File: src/rtl/truth_table_sweep.sv
// Applies all 16 vectors of a 4-input gate, captures its response into a truth
// table and compares the table against a golden value latched at start.
module truth_table_sweep #(
   parameter int SETTLE = 1
) (
   input  logic        clk,
   input  logic        rst_n,
   input  logic        start,
   input  logic [15:0] expected,
   input  logic        t_in,
   output logic        p,
   output logic        q,
   output logic        r,
   output logic        s,
   output logic        busy,
   output logic        done,
   output logic        pass,
   output logic [15:0] table_out,
   output logic [3:0]  mismatch_idx
);

   typedef enum logic [1:0] {S_IDLE, S_SETTLE, S_SAMPLE, S_DONE} state_t;

   localparam logic [3:0] WAIT_LAST = 4'(SETTLE - 1);

   state_t      state_q, state_d;
   logic [3:0]  idx_q, idx_d;
   logic [3:0]  wait_q, wait_d;
   logic [15:0] exp_q, exp_d;
   logic [15:0] table_q, table_d;
   logic        pass_q, pass_d;
   logic [3:0]  midx_q, midx_d;

   function automatic logic [3:0] lowest_set(input logic [15:0] v);
      logic [3:0] pos;
      pos = '0;
      for (int i = 15; i >= 0; i--) begin
         if (v[i]) pos = 4'(i);
      end
      return pos;
   endfunction

   always_ff @(posedge clk) begin
      if (!rst_n) begin
         state_q <= S_IDLE;
         idx_q   <= '0;
         wait_q  <= '0;
         exp_q   <= '0;
         table_q <= '0;
         pass_q  <= 1'b0;
         midx_q  <= '0;
      end else begin
         state_q <= state_d;
         idx_q   <= idx_d;
         wait_q  <= wait_d;
         exp_q   <= exp_d;
         table_q <= table_d;
         pass_q  <= pass_d;
         midx_q  <= midx_d;
      end
   end

   always_comb begin
      state_d = state_q;
      unique case (state_q)
         S_IDLE, S_DONE: if (start) state_d = S_SETTLE;
         S_SETTLE:       if (wait_q == WAIT_LAST) state_d = S_SAMPLE;
         S_SAMPLE:       state_d = (idx_q == 4'd15) ? S_DONE : S_SETTLE;
         default:        state_d = S_IDLE;
      endcase
   end

   always_comb begin
      idx_d   = idx_q;
      wait_d  = wait_q;
      exp_d   = exp_q;
      table_d = table_q;
      pass_d  = pass_q;
      midx_d  = midx_q;
      unique case (state_q)
         S_IDLE, S_DONE: begin
            if (start) begin
               exp_d   = expected;
               table_d = '0;
               idx_d   = '0;
               wait_d  = '0;
               pass_d  = 1'b0;
               midx_d  = '0;
            end
         end
         S_SETTLE: begin
            if (wait_q != WAIT_LAST) wait_d = wait_q + 4'd1;
         end
         S_SAMPLE: begin
            table_d[idx_q] = t_in;
            // The verdict uses table_d so the final bit-15 sample is included.
            if (idx_q == 4'd15) begin
               pass_d = (table_d == exp_q);
               midx_d = (table_d == exp_q) ? 4'd0 : lowest_set(table_d ^ exp_q);
            end else begin
               idx_d  = idx_q + 4'd1;
               wait_d = '0;
            end
         end
         default: ;
      endcase
   end

   always_comb begin
      busy         = (state_q == S_SETTLE) || (state_q == S_SAMPLE);
      done         = (state_q == S_DONE);
      {p, q, r, s} = busy ? idx_q : 4'b0000;
      pass         = pass_q;
      table_out    = table_q;
      mismatch_idx = midx_q;
   end

endmodule

File: config.mk
export PLATFORM = asap7
export DESIGN_NAME = truth_table_sweep
export DESIGN_NICKNAME = d
export VERILOG_FILES = /design/src/rtl/truth_table_sweep.sv
export SDC_FILE = /design/constraint.sdc
export NUM_CORES = 1
export LEC_CHECK = 0
export ABC_AREA = 1
export ABC_CLOCK_PERIOD_IN_PS = 290
export BUFFER_PORTS_ARGS = -buffer_cell BUFx2_ASAP7_75t_R
export CORE_MARGIN = 0.5
export CORE_UTILIZATION = 50
export CORNER = BC
export CTS_BUF_LIST = BUFx4_ASAP7_75t_R
export CTS_CLUSTER_DIAMETER = 25
export DETAILED_ROUTE_END_ITERATION = 16
export PLACE_DENSITY = 0.72
export SLEW_MARGIN = 10
export SYNTH_ARGS = -nofsm -noshare
export SYNTH_HDL_FRONTEND = slang
export SYNTH_SLANG_ARGS = --single-unit
File: constraint.sdc
# times in ps, capacitances in fF
create_clock -name clk -period 290 [get_ports clk]
set_input_delay 58 -clock clk [delete_from_list [all_inputs] [get_ports clk]]
set_output_delay 58 -clock clk [all_outputs]
set_load 5 [all_outputs]
==> metrics.cfg, run 1 <==
[run_status]
outcome = finished clean

[timing]
slew_viol_final = 0
fin_crit_sh_pct = 94.3
finalHoldViolCount = 0
fmax_mhz = 3660
worst_clock_skew_ps = 2.63
setup_viol = 0
layout_min_cycle_time_ps = 273
relSlewSlack_pct = 80.5
rsz0062_at_grt = no
worst_slew_pin_slew_ps = 62.5
setup_tns_ps = 0

[final_layout]
antennaDiodeCount = 0
syn2layout_area_growth_pct = 13.2
nFillCells = 484
multi_input_area_um2 = 25.0
drive_gt1_share_pct = 41.5
seq_area_um2 = 13.7
final_nets = 421

[floorplan]
fp-row-count = 34
chipWidth_um = 10.3
core_area_um2 = 84.3
ios = 47
die_height_um = 10.3
die_area_um2 = 105
start_util_pct = 50.9

[grt]
grt_util_all_layers_pct = 9.93
grt_pass1_vias = 2933
overflow = 0
grt_pass1_wl_mm = 1.29
grt_max_degree = 24

[worst_setup_path]
crit_type = flop to flop
critPathSlowestCell = DFFHQNx1
reg2reg_to = pass
path_common_cell = INVx2
slowest_delay_ps = 62
critPathTopFamily = simple AND/OR/NAND/NOR gates
crit_buf_inv = 2
critPathArrivalTime_ps = 311
r2r_start = idx_q[1]
path_max_fanout = 6
crit_required_ps = 327
r2r_cells = 12
end_kind = flop
r2r_slack_ps = 17
start_kind = flop
crit_chain = INVx2, NOR2x2, NAND2x1, NOR2x1, AO21x1, XOR2x2, AND3x4, NAND2x2, INVx2, AND3x2, AO22x2, AND2x4

[routing]
vias_per_cell = 6.64
dr.pass1.iters = 2
route.detailed.drc = 0
vias = 3119
wl_per_cell_um = 1.71
finalWirelength_um = 805
ant_nets = 0
drt_iter0_drc = 67

[synth]
synthFlopType = DFFHQNx1
yosysTopAreaCellShare_pct = 32.0
synth_compound_area_share_pct = 27.4
synth_top_area_cell = DFFHQNx1
ys_seq_elements = 47
synthDistinctLibCells = 32
ys_warn_count = 1
synth-async-reset-ratio_pct = 0
synth.net_count = 371
synth_area_um2 = 42.9
post-synth-top-count-cell = INVx1
synthTopCellsByCount = INVx1 (49), DFFHQNx1 (47), NOR2x1 (30), OA21x2 (30), AND2x2 (29)
yosysSeqAreaShare_pct = 32.0
synth_comb_area_leader = compound AO/OA/AOI/OAI gates
yosys.area_share.simple_pct = 26.4
postSynthCellCount = 351
synthXorXnorAreaFrac_pct = 4.49
yosys-top-cells-area = DFFHQNx1 (32%), OA21x2 (7.1%), AOI21x1 (6.3%)
syn-mean-instance-area_um2 = 0.122
synth-adder-area-share_pct = 0

[power_and_ir_drop]
p_int_w = 0.000484
comb_power_share_pct = 43.8
p_leak_nw = 31.6
switchingPower_w = 0.000308
swShare_pct = 38.9
p_clk_share_pct = 17.6
finalPower_w = 0.000792
p_per_area_mw_per_mm2 = 16300
vdd_ir_drop_max_mv = 4.30
p_seq_share_pct = 38.6

[placement]
io_buffers = 46
gp_congestion = 0.558
post-dp-hpwl_um = 604

[hold_path]
min_to = exp_q[5]
min_from = expected[5]
min_path_type = input port to flop
hold_depth = 2

[clock_tree]
clk_pin_slew_ps = 22
cts.sinks = 47
clkLatencyLatePin_ps = 43
cts_buffers = 5
cts_resized = 0
cts_hold_buffers = 0
cts_htree_levels = 2
cts_buffer_depth = 2
cts_tree = done
cts_root_buf = BUFx4
cts_setup_buffers = 0

[flow_run]
cap_violations = 0

-- registers in the layout, indices dropped and copies added (netlist names) --
| register | cells |
|---|---|
| pass | 1 |
| table_out | 16 |
| wait_q | 4 |
| idx_q | 4 |
| state_q | 2 |
| mismatch_idx | 4 |
| exp_q | 16 |
-- cell type report --
| class | instances | area share, % |
|---|---|---|
| clock buffers | 6 | 1.26 |
| clock inverters | 2 | 0.331 |
| inverters | 55 | 5.35 |
| multi-input cells | 233 | 51.5 |
| flip-flops and latches | 47 | 28.2 |
| well taps | 68 | 4.09 |
| repair buffers | 59 | 9.25 |
-- through the flow --
| stage | instance area, um^2 | hold WS [ps] | utilization [%] | worst slack, ps | std cells |
|---|---|---|---|---|---|
| after CTS | 48.5 | 26.3 | 57.6 | 17.4 | 470 |
| final | 48.5 | 26.4 | 57.6 | 16.5 | 470 |
| after floorplan | 42.9 | 48.3 | - | 31.4 | 351 |
| after detailed placement | 47.7 | 49.0 | 56.7 | 14.6 | 462 |
| after global routing | 48.5 | 25.4 | 57.6 | 8.64 | 470 |
| after global placement | 47.7 | 48.9 | 56.7 | 19.4 | 462 |
-- power groups by stage --
stage	Clock [W]	Combinational (W)	Sequential, W
2_1_floorplan	0	0.000311	0.000313
3_3_place_gp	0	0.000346	0.000316
3_5_place_dp	0	0.000347	0.000316
4_1_cts	0.000140	0.000348	0.000306
5_1_grt	0.000146	0.000362	0.000307
6_report	0.000139	0.000347	0.000306
-- placed cells by master (no fill, tap or decap) --
cell type | netlist | final
INVx5 | 0 | 1
BUFx3 | 1 | 13
AND2x4 | 1 | 1
AND3x1 | 8 | 8
INVx4 | 1 | 1
NAND2x2 | 3 | 3
NOR2x2 | 8 | 8
OAI22x1 | 1 | 1
INVx1 | 49 | 49
AND3x2 | 1 | 1
AO21x1 | 20 | 20
OR4x1 | 1 | 1
AND3x4 | 2 | 2
AND2x2 | 29 | 29
INVx2 | 3 | 4
OA21x2 | 30 | 30
AO32x1 | 18 | 18
OR2x2 | 2 | 2
BUFx2 | 11 | 46
NOR2x1 | 30 | 30
AOI21x1 | 23 | 23
OAI21x1 | 11 | 11
OA211x2 | 5 | 5
BUFx4 | 0 | 6
AO22x2 | 1 | 1
INVx3 | 1 | 1
NAND2x1 | 18 | 18
AND4x1 | 2 | 2
NAND3x1 | 7 | 7
INVx6 | 1 | 1
XOR2x2 | 12 | 12
DFFHQNx1 | 47 | 47
-- routing by layer --
layer	wire length, um	up-vias	track usage [%]
M6	0	0	0
M5	20	0	2.65
M7	0	-	0
M2	310	1664	22.6
M1	-	1257	-
M4	69	35	2.03
M3	406	163	20.8
-- logic make-up after synthesis --
group           count (synthesis)
buf+inv                        71
xor+xnor                       12
simple gates                  112
compound gates                109
flops                          47
-- worst max path at each step --
stage / start / to / slack, ps / depth (start not counted)
2_1_floorplan: t_in / pass / 31 / 12
3_3_place_gp: idx_q[1] / pass / 19 / 12
3_5_place_dp: idx_q[1] / pass / 15 / 12
4_1_cts: idx_q[1] / pass / 17 / 12
5_1_grt: idx_q[1] / pass / 9 / 12
6_report: idx_q[1] / pass / 17 / 12
Note: power is estimated with default switching activity, not from simulation.
==> run 2, diff against run 1 <==
- ABC_CLOCK_PERIOD_IN_PS: 290 -> 280
- CORE_MARGIN: 0.5 -> 0.75
- clock period: 290 -> 280 ps (I/O delays scaled with it)
==> metrics.cfg, run 2 (same netlist as run 1, synthesis figures left out) <==
[routing]
finalWirelength_um = 805
drt_iter0_drc = 32
route.detailed.drc = 0
vias_per_cell = 6.59
wl_per_cell_um = 1.72
ant_nets = 0
dr.pass1.iters = 4
vias = 3090

[hold_path]
hold_depth = 2
min_path_type = input port to flop
min_to = exp_q[3]
min_from = expected[3]

[clock_tree]
cts_root_buf = BUFx4
cts.sinks = 47
clkLatencyLatePin_ps = 44
cts_tree = done
cts_htree_levels = 2
cts_setup_buffers = 0
cts_resized = 0
cts_hold_buffers = 0
clk_pin_slew_ps = 23
cts_buffers = 5
cts_buffer_depth = 2

[final_layout]
seq_area_um2 = 13.7
fin_util_pct = 57.5
syn2layout_area_growth_pct = 13.7
fin_area_um2 = 48.7
layout_common_cells = INVx1 (49), DFFHQNx1 (47), BUFx2 (46), NOR2x1 (30), OA21x2 (30)
nFillCells = 493
antennaDiodeCount = 0
final_common_cell = INVx1
instances_no_fill = 469
drive_gt1_share_pct = 41.4
multi_input_area_um2 = 25.0
final_nets = 420

[worst_setup_path]
crit_required_ps = 312
r2r_slack_ps = 10
crit_chain = NOR2x2, AND3x1, NOR2x1, AO21x1, XOR2x2, NOR2x2, NAND2x1, NOR2x1, AND3x2, NOR2x2, NAND3x1, AOI21x1
crit_type = flop to flop
critPathArrivalTime_ps = 302
crit_buf_inv = 0
end_kind = flop
start_kind = flop
reg2reg_to = mismatch_idx[1]
path_max_fanout = 9
slowest_delay_ps = 62
r2r_cells = 12
r2r_start = idx_q[1]
path_common_cell = NOR2x2
critPathSlowestCell = DFFHQNx1
cp.depth = 12
critPathTopFamily = simple AND/OR/NAND/NOR gates

[grt]
grt_max_degree = 37
grt_util_all_layers_pct = 9.04
grt_use_m4_pct = 2.15
grt_pass1_vias = 2914
grt_util_m2_pct = 21.1
grt.busiest_layer = M2
overflow = 0
grt_pass1_wl_mm = 1.32
grt_util_m3_pct = 18.4

[floorplan]
start_util_pct = 50.6
ios = 47
chipWidth_um = 10.8
fp-row-count = 34
core_area_um2 = 84.8
die_area_um2 = 116
die_height_um = 10.8

[timing]
layout_min_cycle_time_ps = 270
worst_slew_pin_slew_ps = 103
setup_viol = 0
fmax_mhz = 3700
rsz0062_at_grt = no
setup_tns_ps = 0
relSlewSlack_pct = 67.7
finalHoldViolCount = 0
fin_crit_sh_pct = 96.5
slew_viol_final = 0
worst_clock_skew_ps = 3.11

[placement]
post-dp-hpwl_um = 616
dp.cells = 461
gp_congestion = 0.564
dpl_cell_area_um2 = 47.8
io_buffers = 46

[power_and_ir_drop]
p_leak_nw = 31.7
p_per_area_mw_per_mm2 = 16800
finalPower_w = 0.000817
vdd_ir_drop_max_mv = 5.27

[run_status]
outcome = finished clean

[flow_run]
cap_violations = 0

-- run 2: worst max-delay path by stage --
| stage | endpoint | startpoint | slack [ps] |
|---|---|---|---|
| after global placement | pass | idx_q[1] | 15 |
| after CTS | mismatch_idx[0] | idx_q[1] | 12 |
| after detailed placement | pass | idx_q[1] | 11 |
| after global routing | mismatch_idx[1] | idx_q[1] | 2 |
| final | mismatch_idx[1] | idx_q[1] | 10 |
| after floorplan | pass | t_in | 23 |
-- run 2: routing by layer --
layer	wire length, um	vias up	share of wire [%]
M1	-	1255	-
M2	318	1642	40
M3	396	163	49
M4	66	30	8.2
M5	23	0	2.9
M6	0	0	0
M7	0	-	0
-- run 2: stage by stage --
step | setup WS (ps) | hold slack (ps)
5_1_grt | 2.11 | 21.5
3_5_place_dp | 10.7 | 49.1
3_3_place_gp | 14.9 | 48.4
4_1_cts | 11.9 | 23.7
6_report | 9.73 | 23.6
2_1_floorplan | 23.4 | 48.3
-- run 2: power by group --
part	switching, W	internal (W)	leakage [nW]
registers	0.0000235	0.000294	7.67
logic	0.000206	0.000154	23.5
clock network	0.0000902	0.0000491	0.540
total	0.000320	0.000497	31.7
-- run 2: final cells by class --
type	count	share of cell area, %
Clock buffer	5	1.05
Clock inverter	3	0.898
Inverter	55	5.33
Multi-Input combinational cell	233	51.3
Sequential cell	47	28.1
Tap cell	68	4.07
Timing Repair Buffer	58	9.28
==> run 3, diff against run 2 <==
- REMOVE_ABC_BUFFERS: not set -> 1
==> metrics.cfg, run 3 (same netlist as run 1, synthesis figures left out) <==
[run_status]
outcome = finished clean

[placement]
io_buffers = 46
dp.cells = 462
post-dp-hpwl_um = 619
gp_congestion = 0.584

[power_and_ir_drop]
vdd_ir_drop_max_mv = 4.93
p_per_area_mw_per_mm2 = 16900
p_leak_nw = 31.7

[final_layout]
syn2layout_area_growth_pct = 13.3
nFillCells = 484
seq_area_um2 = 13.7
layout_common_cells = INVx1 (49), DFFHQNx1 (47), BUFx2 (46), NOR2x1 (30), OA21x2 (30)
instances_no_fill = 470
final_nets = 421
drive_gt1_share_pct = 41.5
antennaDiodeCount = 0
final_common_cell = INVx1
multi_input_area_um2 = 25.0

[timing]
fin_crit_sh_pct = 97.3
fmax_mhz = 3670
rsz0062_at_grt = no
layout_min_cycle_time_ps = 272
worst_slew_pin_slew_ps = 108
setup_tns_ps = 0
relSlewSlack_pct = 66.4
setup_viol = 0
finalHoldViolCount = 0
worst_clock_skew_ps = 2.94
slew_viol_final = 0
whs_ps = 25.2

[floorplan]
die_area_um2 = 116
start_util_pct = 50.6
chipWidth_um = 10.8
core_area_um2 = 84.8
fp-row-count = 34
die_height_um = 10.8
ios = 47

[routing]
wl_m3_um = 374
route.detailed.drc = 0
wl_per_cell_um = 1.69
ant_nets = 0
vias_per_cell = 6.57
wl_m4_um = 87
drt-m2-wl_um = 307
finalWirelength_um = 793
vias = 3086
dr.pass1.iters = 4
drt_iter0_drc = 40
highest_layer = M5

[worst_setup_path]
start_kind = flop
cp-endpoint = mismatch_idx[1]
crit_path_start = idx_q[1]
r2r_start = idx_q[1]
reg2reg_to = mismatch_idx[1]
r2r_cells = 12
end_kind = flop
path_max_fanout = 8
critPathArrivalTime_ps = 302
r2r_slack_ps = 8
crit_type = flop to flop
crit_required_ps = 310

[clock_tree]
cts_resized = 0
cts_tree = done
cts_root_buf = BUFx4
cts_buffers = 5
cts_htree_levels = 2
cts_setup_buffers = 0
clk_pin_slew_ps = 20
cts_buffer_depth = 2
clkLatencyLatePin_ps = 43
cts_hold_buffers = 0
cts.sinks = 47

[grt]
overflow = 0
grt_pass1_vias = 2895
grt_pass1_wl_mm = 1.31
grt_max_degree = 37
grt_util_all_layers_pct = 8.96

[flow_run]
cap_violations = 0

[hold_path]
min_path_type = input port to flop

run 3: changes by cell type in the layout (fill, tap and decap cells not counted):
cell,before,now
BUFx3,10,12
INVx2,5,4
CKINVDCx5p33,1,0
BUFx6f,2,1
BUFx4,5,7
run 3: critical path: stages (launching register included):
cell,delay [ps]
DFFHQNx1,62
NOR2x2,28
AND3x1,29
NOR2x1,9
AO21x1,19
XOR2x2,29
NOR2x2,12
NAND2x1,12
NOR2x1,11
AND3x2,18
NOR2x2,9
NAND3x1,8
AOI21x1,9
run 3: cell type report:
class	count	area share (%)
Clock buffer	7	1.47
Clock inverter	1	0.120
Multi-Input combinational cell	233	51.4
Timing Repair Buffer	59	9.36
Tap cell	68	4.08
Sequential cell	47	28.2
Inverter	55	5.34
run 3: through the flow:
step	power [W]	util, %	setup WS [ps]	instance area [um^2]
global route	0.000851	57.3	0.639	48.6
global placement	0.000688	56.4	10.3	47.8
CTS	0.000825	57.3	10.5	48.6
detailed placement	0.000690	56.4	8.89	47.8
finish	0.000822	57.3	7.63	48.6
floorplan	0.000623	-	0.913	41.3
run 3: worst min-delay path by stage:
| stage | depth (start not counted) | startpoint | endpoint |
|---|---|---|---|
| after floorplan | 2 | exp_q[1] | exp_q[1] |
| after global placement | 3 | mismatch_idx[0] | mismatch_idx[0] |
| after detailed placement | 3 | mismatch_idx[0] | mismatch_idx[0] |
| after CTS | 2 | expected[12] | exp_q[12] |
| after global routing | 2 | expected[12] | exp_q[12] |
| final | 2 | expected[5] | exp_q[5] |
run 3: routing by layer:
metal / vias up / GRT usage, %
M7: - / 0
M6: 0 / 0
M5: 0 / 2.20
M4: 32 / 2.48
M3: 188 / 17.7
M2: 1609 / 21.2
M1: 1257 / -
run 3: power by group:
group	total, W	switching [W]	leakage [nW]	internal [W]
Sequential	0.000318	0.0000241	7.67	0.000294
Combinational	0.000362	0.000206	23.5	0.000156
Clock	0.000141	0.0000803	0.565	0.0000610
